This design was run with modified .lib files in place of the original ASAP7 PDK's. Gate delays, capacitances and power were changed (see the excerpt below), so these are not the results of the original ASAP7. The PDK's .lef, .gds and wire RC files are unchanged.

### config.mk
export PLATFORM = asap7
export DESIGN_NAME = dmem_responder
export DESIGN_NICKNAME = d
export VERILOG_FILES = /design/src/rtl/cpu_pkg.sv /design/src/rtl/dmem_array.sv /design/src/rtl/dmem_responder.sv
export SDC_FILE = /design/constraint.sdc
export NUM_CORES = 2
export LEC_CHECK = 0
export ABC_CLOCK_PERIOD_IN_PS = 1590
export BUFFER_PORTS_ARGS = -buffer_cell BUFx3_ASAP7_75t_R
export CORE_MARGIN = 2
export CORE_UTILIZATION = 35
export CORNER = WC
export CTS_CLUSTER_DIAMETER = 15
export DETAILED_ROUTE_END_ITERATION = 7
export PLACE_DENSITY = 0.6
export SETUP_SLACK_MARGIN = 2.0
export SYNTH_ARGS = -nofsm -noshare
export SYNTH_HDL_FRONTEND = slang
export SYNTH_SLANG_ARGS = --single-unit
export TNS_END_PERCENT = 50
export WC_NLDM_LIB_FILES = /design/modified/asap7sc7p5t_AO_RVT_SS_nldm_211120.lib /design/modified/asap7sc7p5t_INVBUF_RVT_SS_nldm_220122.lib /design/modified/asap7sc7p5t_OA_RVT_SS_nldm_211120.lib /design/modified/asap7sc7p5t_SIMPLE_RVT_SS_nldm_211120.lib /design/modified/asap7sc7p5t_SEQ_RVT_SS_nldm_220123.lib
### constraint.sdc
# times in ps, capacitances in fF
create_clock -name clk -period 1590 [get_ports clk]
set_input_delay 0 -clock clk [delete_from_list [all_inputs] [get_ports clk]]
set_output_delay 0 -clock clk [all_outputs]
set_load 2 [all_outputs]
### src/rtl/cpu_pkg.sv
// Shared CPU definitions: datapath widths, opcodes and the data-memory responder state encoding.
package cpu_pkg;

  localparam int DATA_W = 16;
  localparam int ADDR_W = 8;

  typedef enum logic [1:0] {
    OPCODE_ADD   = 2'd0,
    OPCODE_LOAD  = 2'd1,
    OPCODE_SUB   = 2'd2,
    OPCODE_STORE = 2'd3
  } opcode_t;

  typedef enum logic [1:0] {
    IDLE = 2'd0,
    WAIT = 2'd1,
    RESP = 2'd2
  } rsp_state_t;

endpackage

### src/rtl/dmem_array.sv
// Single-port data RAM: synchronous write, synchronous registered read, gated by i_en.
module dmem_array #(
  parameter int DATA_W = 16,
  parameter int ADDR_W = 8,
  parameter int DEPTH  = 256
) (
  input  logic              clk,
  input  logic              i_en,
  input  logic              i_we,
  input  logic [ADDR_W-1:0] i_addr,
  input  logic [DATA_W-1:0] i_wdata,
  output logic [DATA_W-1:0] o_rdata
);

  logic [DATA_W-1:0] r_mem [DEPTH];
  logic [DATA_W-1:0] r_rdata;

  always_ff @(posedge clk) begin
    if (i_en) begin
      if (i_we) begin
        r_mem[i_addr] <= i_wdata;
      end else begin
        r_rdata <= r_mem[i_addr];
      end
    end
  end

  assign o_rdata = r_rdata;

endmodule

### src/rtl/dmem_responder.sv
// MEM-stage data-memory responder: one request at a time, LATENCY wait states,
// registered response held until the requester takes it.
module dmem_responder #(
  parameter int DATA_W  = cpu_pkg::DATA_W,
  parameter int ADDR_W  = cpu_pkg::ADDR_W,
  parameter int DEPTH   = 256,
  parameter int LATENCY = 2
) (
  input  logic              clk,
  input  logic              reset_n,
  input  logic              req_valid,
  output logic              req_ready,
  input  logic              req_write,
  input  logic [ADDR_W-1:0] req_addr,
  input  logic [DATA_W-1:0] req_wdata,
  output logic              rsp_valid,
  input  logic              rsp_ready,
  output logic              rsp_write,
  output logic [DATA_W-1:0] rsp_rdata,
  output logic              rsp_err,
  output logic              busy
);

  import cpu_pkg::*;

  localparam int              IDX_W   = (DEPTH > 1) ? $clog2(DEPTH) : 1;
  localparam logic [ADDR_W:0] DEPTH_L = (ADDR_W + 1)'(DEPTH);
  localparam logic [3:0]      LAT_L   = 4'(LATENCY);

  rsp_state_t        r_state;
  logic [3:0]        r_cnt;
  logic              r_write;
  logic [ADDR_W-1:0] r_addr;
  logic [DATA_W-1:0] r_wdata;
  logic              r_reqReady;
  logic              r_rspValid;
  logic              r_rspWrite;
  logic              r_rspErr;
  logic              r_loadOk;
  logic              r_busy;

  logic              w_inRange;
  logic              w_access;
  logic [DATA_W-1:0] w_ramRdata;

  assign w_inRange = ({1'b0, r_addr} < DEPTH_L);
  assign w_access  = (r_state == WAIT) && (r_cnt == 4'd0);

  // The RAM commits/reads only on the edge that enters RESP, so a reset during WAIT drops the store.
  dmem_array #(
    .DATA_W(DATA_W),
    .ADDR_W(IDX_W),
    .DEPTH (DEPTH)
  ) u_array (
    .clk    (clk),
    .i_en   (w_access && w_inRange),
    .i_we   (r_write),
    .i_addr (r_addr[IDX_W-1:0]),
    .i_wdata(r_wdata),
    .o_rdata(w_ramRdata)
  );

  always_ff @(posedge clk or negedge reset_n) begin
    if (!reset_n) begin
      r_state    <= IDLE;
      r_cnt      <= 4'd0;
      r_write    <= 1'b0;
      r_addr     <= '0;
      r_wdata    <= '0;
      r_reqReady <= 1'b1;
      r_rspValid <= 1'b0;
      r_rspWrite <= 1'b0;
      r_rspErr   <= 1'b0;
      r_loadOk   <= 1'b0;
      r_busy     <= 1'b0;
    end else begin
      case (r_state)
        IDLE: begin
          if (req_valid) begin
            r_write    <= req_write;
            r_addr     <= req_addr;
            r_wdata    <= req_wdata;
            r_cnt      <= LAT_L;
            r_state    <= WAIT;
            r_reqReady <= 1'b0;
            r_busy     <= 1'b1;
          end
        end
        WAIT: begin
          if (r_cnt == 4'd0) begin
            r_state    <= RESP;
            r_rspValid <= 1'b1;
            r_rspWrite <= r_write;
            r_rspErr   <= !w_inRange;
            r_loadOk   <= !r_write && w_inRange;
          end else begin
            r_cnt <= r_cnt - 4'd1;
          end
        end
        RESP: begin
          if (rsp_ready) begin
            r_state    <= IDLE;
            r_rspValid <= 1'b0;
            r_reqReady <= 1'b1;
            r_busy     <= 1'b0;
          end
        end
        default: r_state <= IDLE;
      endcase
    end
  end

  assign req_ready = r_reqReady;
  assign rsp_valid = r_rspValid;
  assign rsp_write = r_rspWrite;
  assign rsp_err   = r_rspErr;
  assign busy      = r_busy;
  // Stores and errors never load the RAM output, so their response data reads as zero.
  assign rsp_rdata = r_loadOk ? w_ramRdata : '0;

endmodule
### asap7_excerpts/config.mk
# Excerpt of asap7/config.mk
# The design's config.mk overrides what is set with ?=.
export DONT_USE_CELLS          = *x1p*_ASAP7* *xp*_ASAP7*
export DONT_USE_CELLS          += SDF* ICG*
export IO_PLACER_H             ?= M4
export IO_PLACER_V             ?= M5
export MIN_ROUTING_LAYER       ?= M2
export MIN_CLK_ROUTING_LAYER   ?= M4
export MAX_ROUTING_LAYER       ?= M7
### asap7_excerpts/tech.lef
# Excerpt of asap7/lef/asap7_tech_1x_201209.lef
LAYER M2
  TYPE ROUTING ;
  DIRECTION HORIZONTAL ;
  WIDTH 0.018 ;
  PITCH 0.045 0.036 ;
END M2
LAYER M3
  TYPE ROUTING ;
  DIRECTION VERTICAL ;
  PITCH 0.036 ;
  WIDTH 0.018 ;
END M3
LAYER M4
  TYPE ROUTING ;
  DIRECTION HORIZONTAL ;
  PITCH 0.048 ;
  WIDTH 0.024 ;
END M4
LAYER M5
  TYPE ROUTING ;
  DIRECTION VERTICAL ;
  PITCH 0.048 ;
  WIDTH 0.024 ;
END M5
LAYER M6
  TYPE ROUTING ;
  DIRECTION HORIZONTAL ;
  PITCH 0.064 ;
  WIDTH 0.032 ;
END M6
LAYER M7
  TYPE ROUTING ;
  DIRECTION VERTICAL ;
  PITCH 0.064 ;
  WIDTH 0.032 ;
  TYPE ROUTING ;
  DIRECTION VERTICAL ;
END M7
# Excerpt of asap7/lef/asap7sc7p5t_28_R_1x_220121a.lef
SITE asap7sc7p5t
  CLASS CORE ;
  SIZE 0.054 BY 0.270 ;
END asap7sc7p5t
### asap7_excerpts/setRC.tcl
# Excerpt of asap7/setRC.tcl
# Resistance in kohm and capacitance in fF, per um of wire. Final timing uses extracted values instead.
set_layer_rc -layer M2 -resistance 4.62311E-02 -capacitance 1.84542E-01
set_layer_rc -layer M3 -resistance 3.63251E-02 -capacitance 1.53955E-01
set_layer_rc -layer M4 -resistance 2.03083E-02 -capacitance 1.89434E-01
set_layer_rc -layer M5 -resistance 1.93005E-02 -capacitance 1.71593E-01
set_layer_rc -layer M6 -resistance 1.18619E-02 -capacitance 1.76146E-01
set_layer_rc -layer M7 -resistance 1.25311E-02 -capacitance 1.47030E-01
set_wire_rc -signal -resistance 3.23151E-02 -capacitance 1.73323E-01
set_wire_rc -clock -resistance 5.13971E-02 -capacitance 1.44549E-01
### asap7_excerpts/modified/cells.lib
/* Modified .lib (not the original ASAP7 values) */
/* An excerpt, not the whole library; the values are the modified ones that the flow read. It holds,
   for a selection of cell families, the type with the most total area after synthesis. It also
   covers part of the worst setup path after synthesis. Some of that path's arcs have their delay
   table, with only the index points near the path's slews and loads. Further tables are examples,
   with their first few index points only. Units and nominal conditions, the same in each file, are
   given once. Other cells, attributes and tables are omitted. */
/* /design/modified/asap7sc7p5t_AO_RVT_SS_nldm_211120.lib (modified) */
library (asap7sc7p5t_AO_RVT_SS_nldm_211120) {
  delay_model : table_lookup;
  capacitive_load_unit (1,ff);
  leakage_power_unit : "1pW";
  time_unit : "1ps";
  voltage_unit : "1V";
  nom_voltage : 0.63;
  lu_table_template (delay_template_7x7_x1) {
    variable_1 : input_net_transition;
    variable_2 : total_output_net_capacitance;
  }
  power_lut_template (power_template_7x7_x1) {
    variable_1 : input_transition_time;
    variable_2 : total_output_net_capacitance;
  }
  cell (AOI21x1_ASAP7_75t_R) {
    area : 0.11664;
    leakage_power () {
      value : 3527.1;
    }
    pin (Y) {
      direction : output;
      function : "(!A1 * !B) + (!A2 * !B)";
      max_capacitance : 23.04;
      timing () {
        related_pin : "A2";
        timing_sense : negative_unate;
        timing_type : combinational;
        cell_rise (delay_template_7x7_x1) {
          index_1 ("10, 20, 40, 80");
          index_2 ("0.36, 0.72, 1.44");
          values ( \
            "13.3512, 15.604, 20.0422", \
            "15.767, 18.0692, 22.5061", \
            "19.1628, 21.9284, 27.0693", \
            "23.6948, 27.1512, 33.5605" \
          );
        }
      }
      internal_power () {
        related_pin : "B";
        when : "(!A1 * !A2)";
        rise_power (power_template_7x7_x1) {
          index_1 ("5, 10, 20");
          index_2 ("0.36, 0.72");
          values ( \
            "0.254828, 0.257948", \
            "0.250436, 0.252091", \
            "0.245368, 0.246997" \
          );
        }
      }
    }
    pin (A1) {
      direction : input;
      capacitance : 1.10151;
      rise_capacitance : 1.09227;
      fall_capacitance : 1.10151;
    }
    pin (A2) {
      direction : input;
      capacitance : 0.947327;
      rise_capacitance : 0.947327;
      fall_capacitance : 0.94492;
    }
    pin (B) {
      direction : input;
      capacitance : 1.14099;
      rise_capacitance : 1.14099;
      fall_capacitance : 1.13874;
    }
  }
}
/* /design/modified/asap7sc7p5t_INVBUF_RVT_SS_nldm_220122.lib (modified) */
library (asap7sc7p5t_INVBUF_RVT_SS_nldm_211120) {
  lu_table_template (delay_template_7x7_x1) {
    variable_1 : input_net_transition;
    variable_2 : total_output_net_capacitance;
  }
  cell (BUFx2_ASAP7_75t_R) {
    area : 0.0729;
    leakage_power () {
      value : 2338.52;
    }
    pin (Y) {
      direction : output;
      function : "A";
      max_capacitance : 92.16;
    }
    pin (A) {
      direction : input;
      capacitance : 0.38494;
      rise_capacitance : 0.38494;
      fall_capacitance : 0.384845;
    }
  }
  cell (BUFx4f_ASAP7_75t_R) {
    area : 0.11664;
    pin (Y) {
      direction : output;
      function : "A";
      max_capacitance : 184.32;
      timing () {
        related_pin : "A";
        timing_sense : positive_unate;
        timing_type : combinational;
        cell_rise (delay_template_7x7_x1) {
          index_1 ("40, 80");
          index_2 ("2.88, 5.76, 11.52");
          values ( \
            "34.381, 39.4651, 48.7506", \
            "43.6333, 48.8844, 58.3098" \
          );
        }
      }
    }
    pin (A) {
      direction : input;
      capacitance : 0.720945;
      rise_capacitance : 0.720945;
      fall_capacitance : 0.720341;
    }
  }
  cell (INVx1_ASAP7_75t_R) {
    area : 0.04374;
    leakage_power () {
      value : 742.516;
    }
    pin (Y) {
      direction : output;
      function : "!A";
      max_capacitance : 46.08;
    }
    pin (A) {
      direction : input;
      capacitance : 0.64243;
      rise_capacitance : 0.64243;
      fall_capacitance : 0.641704;
    }
  }
  cell (INVx2_ASAP7_75t_R) {
    area : 0.05832;
    pin (Y) {
      direction : output;
      function : "!A";
      max_capacitance : 92.16;
      timing () {
        related_pin : "A";
        timing_sense : negative_unate;
        timing_type : combinational;
        cell_rise (delay_template_7x7_x1) {
          index_1 ("40, 80");
          index_2 ("1.44, 2.88, 5.76");
          values ( \
            "27.8915, 38.0226, 52.8002", \
            "36.8465, 50.8822, 71.6907" \
          );
        }
      }
    }
    pin (A) {
      direction : input;
      capacitance : 1.23139;
      rise_capacitance : 1.23139;
      fall_capacitance : 1.22949;
    }
  }
}
/* /design/modified/asap7sc7p5t_OA_RVT_SS_nldm_211120.lib (modified) */
library (asap7sc7p5t_OA_RVT_SS_nldm_211120) {
  lu_table_template (delay_template_7x7_x1) {
    variable_1 : input_net_transition;
    variable_2 : total_output_net_capacitance;
  }
  cell (OA211x2_ASAP7_75t_R) {
    area : 0.11664;
    leakage_power () {
      value : 4758.81;
    }
    pin (Y) {
      direction : output;
      function : "(A1 * B * C) + (A2 * B * C)";
      max_capacitance : 92.16;
      timing () {
        related_pin : "A1";
        timing_sense : positive_unate;
        timing_type : combinational;
        cell_rise (delay_template_7x7_x1) {
          index_1 ("5, 10");
          index_2 ("1.44, 2.88");
          values ( \
            "43.8873, 51.4557", \
            "45.4968, 53.0467" \
          );
        }
      }
    }
    pin (A1) {
      direction : input;
      capacitance : 0.438942;
      rise_capacitance : 0.436552;
      fall_capacitance : 0.438942;
    }
    pin (A2) {
      direction : input;
      capacitance : 0.466961;
      rise_capacitance : 0.466961;
      fall_capacitance : 0.466524;
    }
    pin (B) {
      direction : input;
      capacitance : 0.353994;
      rise_capacitance : 0.353994;
      fall_capacitance : 0.349137;
    }
    pin (C) {
      direction : input;
      capacitance : 0.363901;
      rise_capacitance : 0.363901;
      fall_capacitance : 0.357221;
    }
  }
}
/* /design/modified/asap7sc7p5t_SIMPLE_RVT_SS_nldm_211120.lib (modified) */
library (asap7sc7p5t_SIMPLE_RVT_SS_nldm_211120) {
  lu_table_template (delay_template_7x7_x1) {
    variable_1 : input_net_transition;
    variable_2 : total_output_net_capacitance;
  }
  power_lut_template (power_template_7x7_x1) {
    variable_1 : input_transition_time;
    variable_2 : total_output_net_capacitance;
  }
  cell (AND3x1_ASAP7_75t_R) {
    area : 0.08748;
    leakage_power () {
      value : 2653.73;
    }
    pin (Y) {
      direction : output;
      function : "(A * B * C)";
      max_capacitance : 46.08;
      timing () {
        related_pin : "A";
        timing_sense : positive_unate;
        timing_type : combinational;
        cell_rise (delay_template_7x7_x1) {
          index_1 ("10, 20, 40, 80");
          index_2 ("0.72, 1.44, 2.88");
          values ( \
            "42.9883, 50.4796, 63.5904", \
            "46.5725, 54.0859, 67.1875", \
            "54.0737, 61.5634, 74.6546", \
            "65.6052, 73.2998, 86.7662" \
          );
        }
      }
    }
    pin (A) {
      direction : input;
      capacitance : 0.427961;
      rise_capacitance : 0.426696;
      fall_capacitance : 0.427961;
    }
    pin (B) {
      direction : input;
      capacitance : 0.398684;
      rise_capacitance : 0.398684;
      fall_capacitance : 0.391548;
    }
    pin (C) {
      direction : input;
      capacitance : 0.398068;
      rise_capacitance : 0.398068;
      fall_capacitance : 0.389552;
    }
  }
  cell (NAND2x1_ASAP7_75t_R) {
    area : 0.08748;
    leakage_power () {
      value : 1897.01;
    }
    pin (Y) {
      direction : output;
      function : "(!A) + (!B)";
      max_capacitance : 46.08;
      timing () {
        related_pin : "B";
        timing_sense : negative_unate;
        timing_type : combinational;
        cell_fall (delay_template_7x7_x1) {
          index_1 ("10, 20, 40");
          index_2 ("5.76, 11.52, 23.04");
          values ( \
            "33.5859, 59.3094, 110.674", \
            "37.0533, 62.7571, 114.13", \
            "44.4023, 69.8583, 120.892" \
          );
        }
      }
      internal_power () {
        related_pin : "B";
        rise_power (power_template_7x7_x1) {
          index_1 ("5, 10");
          index_2 ("0.72, 1.44, 2.88");
          values ( \
            "0.145544, 0.150096, 0.153408", \
            "0.139566, 0.145267, 0.149215" \
          );
        }
      }
    }
    pin (A) {
      direction : input;
      capacitance : 1.01739;
      rise_capacitance : 1.01739;
      fall_capacitance : 0.981662;
    }
    pin (B) {
      direction : input;
      capacitance : 1.01689;
      rise_capacitance : 1.01679;
      fall_capacitance : 1.01689;
    }
  }
  cell (NOR2x1_ASAP7_75t_R) {
    area : 0.08748;
    leakage_power () {
      value : 1650.09;
    }
    pin (Y) {
      direction : output;
      function : "(!A * !B)";
      max_capacitance : 46.08;
      timing () {
        related_pin : "A";
        timing_sense : negative_unate;
        timing_type : combinational;
        cell_rise (delay_template_7x7_x1) {
          index_1 ("5, 10, 20");
          index_2 ("0.72, 1.44, 2.88");
          values ( \
            "13.108, 17.4791, 26.1259", \
            "14.6422, 19.0457, 27.728", \
            "17.2981, 21.7345, 30.4696" \
          );
        }
      }
    }
    pin (A) {
      direction : input;
      capacitance : 0.855587;
      rise_capacitance : 0.830914;
      fall_capacitance : 0.855587;
    }
    pin (B) {
      direction : input;
      capacitance : 0.869645;
      rise_capacitance : 0.869645;
      fall_capacitance : 0.868077;
    }
  }
  cell (OR2x2_ASAP7_75t_R) {
    area : 0.08748;
    leakage_power () {
      value : 2606.06;
    }
    pin (Y) {
      direction : output;
      function : "(A) + (B)";
      max_capacitance : 92.16;
      timing () {
        related_pin : "A";
        timing_sense : positive_unate;
        timing_type : combinational;
        cell_rise (delay_template_7x7_x1) {
          index_1 ("5, 10, 20");
          index_2 ("1.44, 2.88, 5.76");
          values ( \
            "23.8542, 28.7064, 37.4884", \
            "25.5762, 30.4238, 39.2334", \
            "28.839, 33.674, 42.4625" \
          );
        }
      }
    }
    pin (A) {
      direction : input;
      capacitance : 0.487225;
      rise_capacitance : 0.478582;
      fall_capacitance : 0.487225;
    }
    pin (B) {
      direction : input;
      capacitance : 0.501426;
      rise_capacitance : 0.501426;
      fall_capacitance : 0.500389;
    }
  }
  cell (TIEHIx1_ASAP7_75t_R) {
    area : 0.04374;
    leakage_power () {
      value : 1.44451;
    }
    pin (H) {
      direction : output;
      function : "1";
    }
  }
}
/* /design/modified/asap7sc7p5t_SEQ_RVT_SS_nldm_220123.lib (modified) */
library (asap7sc7p5t_SEQ_RVT_SS_nldm_220123) {
  lu_table_template (delay_template_7x7) {
    variable_1 : input_net_transition;
    variable_2 : total_output_net_capacitance;
  }
  power_lut_template (passive_power_template_7x1) {
    variable_1 : input_transition_time;
  }
  cell (DFFASRHQNx1_ASAP7_75t_R) {
    area : 0.37908;
    pin (QN) {
      direction : output;
      function : "IQN";
      max_capacitance : 46.08;
      timing () {
        related_pin : "CLK";
        timing_sense : non_unate;
        timing_type : rising_edge;
        cell_fall (delay_template_7x7) {
          index_1 ("5, 10, 20");
          index_2 ("1.44, 2.88");
          values ( \
            "74.4497, 86.232", \
            "75.9878, 87.7725", \
            "79.0407, 90.8294" \
          );
        }
      }
    }
    pin (CLK) {
      direction : input;
      capacitance : 0.377564;
      rise_capacitance : 0.377564;
      fall_capacitance : 0.377055;
    }
    pin (D) {
      direction : input;
      capacitance : 0.459196;
      rise_capacitance : 0.459196;
      fall_capacitance : 0.453873;
    }
    pin (RESETN) {
      direction : input;
      capacitance : 0.612502;
      rise_capacitance : 0.612502;
      fall_capacitance : 0.609927;
    }
    pin (SETN) {
      direction : input;
      capacitance : 0.892977;
      rise_capacitance : 0.892977;
      fall_capacitance : 0.892533;
    }
    ff (IQN,IQNN) {
      clear : "!SETN";
      clocked_on : "CLK";
      next_state : "!D";
      preset : "!RESETN";
    }
  }
  cell (DFFHQNx1_ASAP7_75t_R) {
    area : 0.2916;
    leakage_power () {
      value : 4470.5;
    }
    pin (QN) {
      direction : output;
      function : "IQN";
      max_capacitance : 46.08;
    }
    pin (CLK) {
      direction : input;
      capacitance : 0.388575;
      rise_capacitance : 0.388513;
      fall_capacitance : 0.388575;
      internal_power () {
        when : "(!D * !QN)";
        fall_power (passive_power_template_7x1) {
          index_1 ("5, 10");
          values ( \
            "0.410685, 0.408771" \
          );
        }
      }
    }
    pin (D) {
      direction : input;
      capacitance : 0.456512;
      rise_capacitance : 0.456512;
      fall_capacitance : 0.451232;
    }
    ff (IQN,IQNN) {
      clocked_on : "CLK";
      next_state : "!D";
    }
  }
}
Results with the modified .lib:
### The excerpt's cells in the synthesized netlist

Instances and area
* DFFHQNx1: number 4112, total area 1199.059 µm²
* NAND2x1: number 3841, total area 336.011 µm²
* AOI21x1: number 2422, total area 282.502 µm²
* OA211x2: number 1930, total area 225.115 µm²
* AND3x1: number 2467, total area 215.813 µm²
* BUFx2: number 1737, total area 126.627 µm²
* INVx1: number 1957, total area 85.599 µm²
* DFFASRHQNx1: number 36, total area 13.647 µm²
* BUFx4f: number 86, total area 10.031 µm²
* OR2x2: number 77, total area 6.736 µm²
* NOR2x1: number 47, total area 4.112 µm²
* INVx2: number 3, total area 0.175 µm²
* TIEHIx1: number 1, total area 0.044 µm²
* other types (26): number 3406, total area 373.058 µm²
* total: number 22122, total area 2878.529 µm²

### Worst setup path after synthesis, arc by arc

OpenSTA, ideal clock, no wires.

* kind: reg2reg
* launch clock arrival: 0.0 ps

Arcs
* DFFASRHQNx1: pins CLK to QN, edge in and out rise to fall, slew at the input 0.0 ps, load capacitance 2.00 fF, arc delay 77.5 ps
* INVx2: pins A to Y, edge in and out fall to rise, slew at the input 42.1 ps, load capacitance 1.95 fF, arc delay 32.0 ps
* BUFx3: pins A to Y, edge in and out rise to rise, slew at the input 37.2 ps, load capacitance 3.91 fF, arc delay 37.9 ps
* BUFx3: pins A to Y, edge in and out rise to rise, slew at the input 24.6 ps, load capacitance 3.74 fF, arc delay 33.4 ps
* BUFx2: pins A to Y, edge in and out rise to rise, slew at the input 23.6 ps, load capacitance 3.72 fF, arc delay 38.0 ps
* BUFx3: pins A to Y, edge in and out rise to rise, slew at the input 31.4 ps, load capacitance 3.89 fF, arc delay 35.9 ps
* AND3x1: pins A to Y, edge in and out rise to rise, slew at the input 24.4 ps, load capacitance 0.83 fF, arc delay 49.4 ps
* BUFx3: pins A to Y, edge in and out rise to rise, slew at the input 28.0 ps, load capacitance 8.61 fF, arc delay 45.1 ps
* BUFx4f: pins A to Y, edge in and out rise to rise, slew at the input 45.4 ps, load capacitance 9.54 fF, arc delay 46.8 ps
* NAND2x1: pins B to Y, edge in and out rise to fall, slew at the input 38.9 ps, load capacitance 6.12 fF, arc delay 45.6 ps
* BUFx3: pins A to Y, edge in and out fall to fall, slew at the input 64.5 ps, load capacitance 9.45 fF, arc delay 57.6 ps
* AOI21x1: pins A2 to Y, edge in and out fall to rise, slew at the input 38.2 ps, load capacitance 0.46 fF, arc delay 19.6 ps

* arrival: 518.9 ps
* data required time: 1565.1 ps
* path slack: 1046.2 ps

Results with the modified .lib:
==> summary by stage <==
Clocking
The H-tree was split into 5 levels. After clock tree synthesis, the clock-pin slew on the worst setup and hold paths is 18 ps. The total clock buffers created by CTS is 292. The post-CTS setup buffer count is 0. The largest buffer count on any clock path is 4.

Counting every sink on the clock net gives 4148. The CTS tree is built. The hold buffer count at cts is 239. The later pin in the worst-skew pair is clocked with a latency of 183 ps. In this run the clock root is driven by a BUFx24_ASAP7_75t_R.

GRT
Global routing used 9.95% of the available tracks. The via count of the first global-routing pass is 170180. Global routing finished with a remaining overflow of 0.

Entering global routing, the biggest net connects 101 pins. The global-route wire length before repair is 111000 µm.

Critical path
Following the worst setup path forward leads to its endpoint at u_array.o_rdata[5]. The critical path goes through INVx2 -> NAND2x1 -> BUFx6f -> BUFx6f -> OA33x2 -> AO21x1 -> AND4x1 -> AO22x1 -> OA21x2. The source of the critical timing path is r_addr[2].

In this run the critical register-to-register path is captured at u_array.o_rdata[5]. The type of element launching the critical path is a flip-flop. The count of buffering cells on the critical path with inverters included is 3.

Among the stages of the critical path, the cell type that occurs most often is BUFx6f_ASAP7_75t_R. The largest fanout of any net on the critical path is 45. The critical path crosses 9 cells after its start point. The slowest library cell on the worst path is NAND2x1_ASAP7_75t_R.

The worst setup path is of the reg2reg kind. The register-to-register setup slack is 440 ps. The launching point of the worst reg2reg path is r_addr[2]. The kind of cell adding the most delay to the critical path is buffers and inverters. STA classifies the critical path endpoint as a flip-flop. The length in cells of the worst reg-to-reg path is 9. Data arrives at the worst endpoint at 1304 ps. The largest stage delay on the critical path is 201 ps. For the worst setup path, the data required time is 1744 ps.

Power
Dividing total power by cell area gives a power density of 2910 nW/µm². The leakage power is 63400 nW. The worst-case vdd ir drop is 1.68 mV.

Logic synthesis
Synthesis inferred 4148 register bits. For this run, the register share of the synthesized area comes to 42.1%. In this run the cell area of the synthesized design comes to 2880 µm². Of the total synthesized cell area, the portion taken by full adders, half adders and majority gates is 0%. The post-synthesis compound-gate area fraction is 27.5%.

The share of synthesized flip-flops with an asynchronous set or reset is 0.868%. The synthesized area divided by synthesized cell count is 0.130 µm². In this run, distinct cell masters in the synthesized netlist total 39.

The synthesized netlist devotes 0% of its cell area to XOR and XNOR gates. The most used flip-flop cell after synthesis is DFFHQNx1_ASAP7_75t_R. The number of instances in the synthesized netlist is 22122. The total number of yosys warnings is 1. After synthesis, the largest family of logic cells by area is compound AO/OA/AOI/OAI gates. Summing the areas of all and, or, nand and nor instances in the mapped netlist gives 20.7% of the synthesized area.

Finish
The sequential cells in the finished layout cover a total of 1210 µm². The final core area utilization is 36.4%. The number of diodes added for antenna fixing is 0. Cells with a size suffix above 1 make up 27.1% of the layout. The number of filler cells placed in the layout is 36548.

The area used by multi-input combinational logic is 1390 µm². The area growth from synthesis to layout is 3.65%. The net count of the finished layout is 20957.

Routing
The first-pass iteration count of the detailed router is 6. The final wirelength is 78300 µm. The routed wire length per instance is 3.51 µm.

The final route contains 202359 vias. The number of DRC markers in iteration 0 is 5282. The detail-routed via count per cell is 9.06. After detailed routing, the number of remaining DRC violations is 0. Once detail routing completed, the nets flagged for antenna violations numbered 0.

Place
The placed wire-length estimate is 46800 µm. At the placement stage, the worst setup path has a slack of 494 ps. Routability-driven placement finished with a final weighted congestion of 0.570. The quantity of I/O buffers inserted on ports is 48.

STA
Timing would allow up to 0.869 GHz. The remaining max-slew budget at the tightest pin is -0.618%. Across all hold checks on the routed design, the worst slack comes to 51.8 ps.

The number of endpoints with negative hold slack in the final report came to 0. The final critical path takes up 72.3% of the cycle. The setup TNS is 0 ps. The actual transition at the worst max-transition pin is 322 ps. Between clock sinks in the finished design, the worst skew comes to 21.0 ps. Setup repair after global routing left no endpoint under its margin.

The routed design could run at a clock period as short as 1150 ps. The number of endpoints failing setup at the final stage is 0. After layout, the worst setup slack is 440 ps. The total count of max-transition violations in the final report was 16.

Floorplanning
The overall die width is 94.7 µm. The number of I/O pins is 50. The floorplan has 335 rows.

The floorplan step defined a die boundary enclosing 8970 µm². The initial utilization of the core area, before any placement, comes to 35.1%. The die span in y is 94.7 µm. The area of the core is 8200 µm².

Hold path
The worst hold path belongs to the class in2reg.

Status
The run finished, with violations left. The final reports fail on max-slew violations.

Job
Max-cap violations in this run came to 0.
[logic make-up after synthesis]
family | count (synthesis)
simple gates | 6726
compound gates | 6932
flops | 4148
other cells | 2
buf+inv | 4314
[layout make-up]
| type | instances | share of cell area (%) |
|---|---|---|
| Tap cell | 1175 | 1.15 |
| Inverter | 1960 | 2.88 |
| Clock inverter | 73 | 0.260 |
| Timing Repair Buffer | 831 | 3.39 |
| Sequential cell | 4148 | 40.6 |
| Multi-Input combinational cell | 13658 | 46.5 |
| Clock buffer | 443 | 5.10 |
| Tie cell | 37 | 0.0542 |
[flip-flops by register name, summed over array words and instances (netlist names)]
register,count
r_cnt,4
req_ready,1
r_state,2
r_loadOk,1
rsp_write,1
u_array.o_rdata,16
r_write,1
busy,1
r_wdata,16
u_array.r_mem,4096
r_addr,8
rsp_valid,1
[stage by stage]
step / instance area [µm²] / std cells / power, mW
floorplan: 2880 / 22157 / 5.25
global placement: 2810 / 21567 / 5.90
detailed placement: 2810 / 21567 / 5.89
CTS: 2980 / 22322 / 8.66
global route: 2980 / 22325 / 8.88
finish: 2980 / 22325 / 8.68
[how the worst min path moves through the flow]
| stage | slack [ps] | end | cells past startpoint | startpoint |
|---|---|---|---|---|
| floorplan | -36 | req_ready | 0 | reset_n |
| global placement | 33 | r_wdata[9] | 2 | reset_n |
| detailed placement | 34 | r_wdata[8] | 2 | reset_n |
| CTS | 0.04 | r_wdata[6] | 11 | req_wdata[6] |
| global route | 31 | r_wdata[13] | 11 | req_wdata[13] |
| finish | 52 | r_addr[2] | 9 | req_addr[2] |
[where the power goes]
part / internal (mW) / total (mW) / switching (mW)
clock network: 1.95 / 2.80 / 0.841
registers: 2.49 / 2.62 / 0.114
logic: 1.12 / 3.26 / 2.10
total: 5.56 / 8.68 / 3.05
[worst register-to-register path, delay by kind of cell, from the launching register on]
family          cells  stage delay [ps]
flops               1              134
compound gates      4              306
simple gates        2              323
buf+inv             3              370
[synth_stat cells, types with 21 or more instances]
cell type | n | area share, %
AND4x1_ASAP7_75t_R | 70 | 0.25
NOR2x1_ASAP7_75t_R | 47 | 0.14
AND2x2_ASAP7_75t_R | 90 | 0.27
BUFx3_ASAP7_75t_R | 403 | 1.2
OR4x1_ASAP7_75t_R | 26 | 0.092
BUFx4f_ASAP7_75t_R | 86 | 0.35
DFFHQNx1_ASAP7_75t_R | 4112 | 42
AND3x1_ASAP7_75t_R | 2467 | 7.5
OA211x2_ASAP7_75t_R | 1930 | 7.8
OR2x2_ASAP7_75t_R | 77 | 0.23
AO21x1_ASAP7_75t_R | 229 | 0.70
AO32x1_ASAP7_75t_R | 21 | 0.085
AOI21x1_ASAP7_75t_R | 2422 | 9.8
BUFx6f_ASAP7_75t_R | 113 | 0.57
AND2x4_ASAP7_75t_R | 81 | 0.41
DFFASRHQNx1_ASAP7_75t_R | 36 | 0.47
INVx1_ASAP7_75t_R | 1957 | 3.0
NAND2x1_ASAP7_75t_R | 3841 | 12
BUFx2_ASAP7_75t_R | 1737 | 4.4
OA33x2_ASAP7_75t_R | 462 | 2.3
OA21x2_ASAP7_75t_R | 1725 | 6.1
AO221x1_ASAP7_75t_R | 21 | 0.11
OAI21x1_ASAP7_75t_R | 73 | 0.30
[routing by layer]
metal | vias up | track usage, % | wire (µm)
M5 | 22 | 1.32 | 1550
M7 | - | 0 | 0
M6 | 0 | 0 | 14
M2 | 116195 | 24.3 | 30500
M4 | 830 | 2.23 | 8380
M3 | 12365 | 20.3 | 37900
M1 | 72947 | - | -
[cell usage in the layout (no fill, tap or decap), types with 6 or more instances in the layout]
cell type	netlist	layout
INVx6_ASAP7_75t_R	0	7
AOI22x1_ASAP7_75t_R	14	14
AO21x1_ASAP7_75t_R	229	229
AOI211x1_ASAP7_75t_R	7	7
INVx3_ASAP7_75t_R	0	9
OR4x1_ASAP7_75t_R	26	26
OA211x2_ASAP7_75t_R	1930	1930
AOI21x1_ASAP7_75t_R	2422	2422
OA33x2_ASAP7_75t_R	462	462
OR5x1_ASAP7_75t_R	8	8
OA31x2_ASAP7_75t_R	8	8
CKINVDCx8_ASAP7_75t_R	0	6
NOR2x1_ASAP7_75t_R	47	47
AO22x1_ASAP7_75t_R	9	9
AO32x1_ASAP7_75t_R	21	21
AO221x1_ASAP7_75t_R	21	21
BUFx4f_ASAP7_75t_R	86	48
BUFx4_ASAP7_75t_R	2	54
INVx2_ASAP7_75t_R	3	40
NAND2x1_ASAP7_75t_R	3841	3841
AO33x2_ASAP7_75t_R	7	7
BUFx3_ASAP7_75t_R	403	48
BUFx12f_ASAP7_75t_R	13	30
TIEHIx1_ASAP7_75t_R	1	36
BUFx2_ASAP7_75t_R	1737	240
AND4x1_ASAP7_75t_R	70	70
OAI21x1_ASAP7_75t_R	73	73
DFFHQNx1_ASAP7_75t_R	4112	4112
BUFx6f_ASAP7_75t_R	113	550
AND2x2_ASAP7_75t_R	90	90
BUFx24_ASAP7_75t_R	0	302
AND3x1_ASAP7_75t_R	2467	2467
OA21x2_ASAP7_75t_R	1725	1725
AND2x4_ASAP7_75t_R	81	81
OR2x2_ASAP7_75t_R	77	77
DFFASRHQNx1_ASAP7_75t_R	36	36
INVx1_ASAP7_75t_R	1957	1954
OR3x1_ASAP7_75t_R	16	16
(Power assumes the default switching activity.)
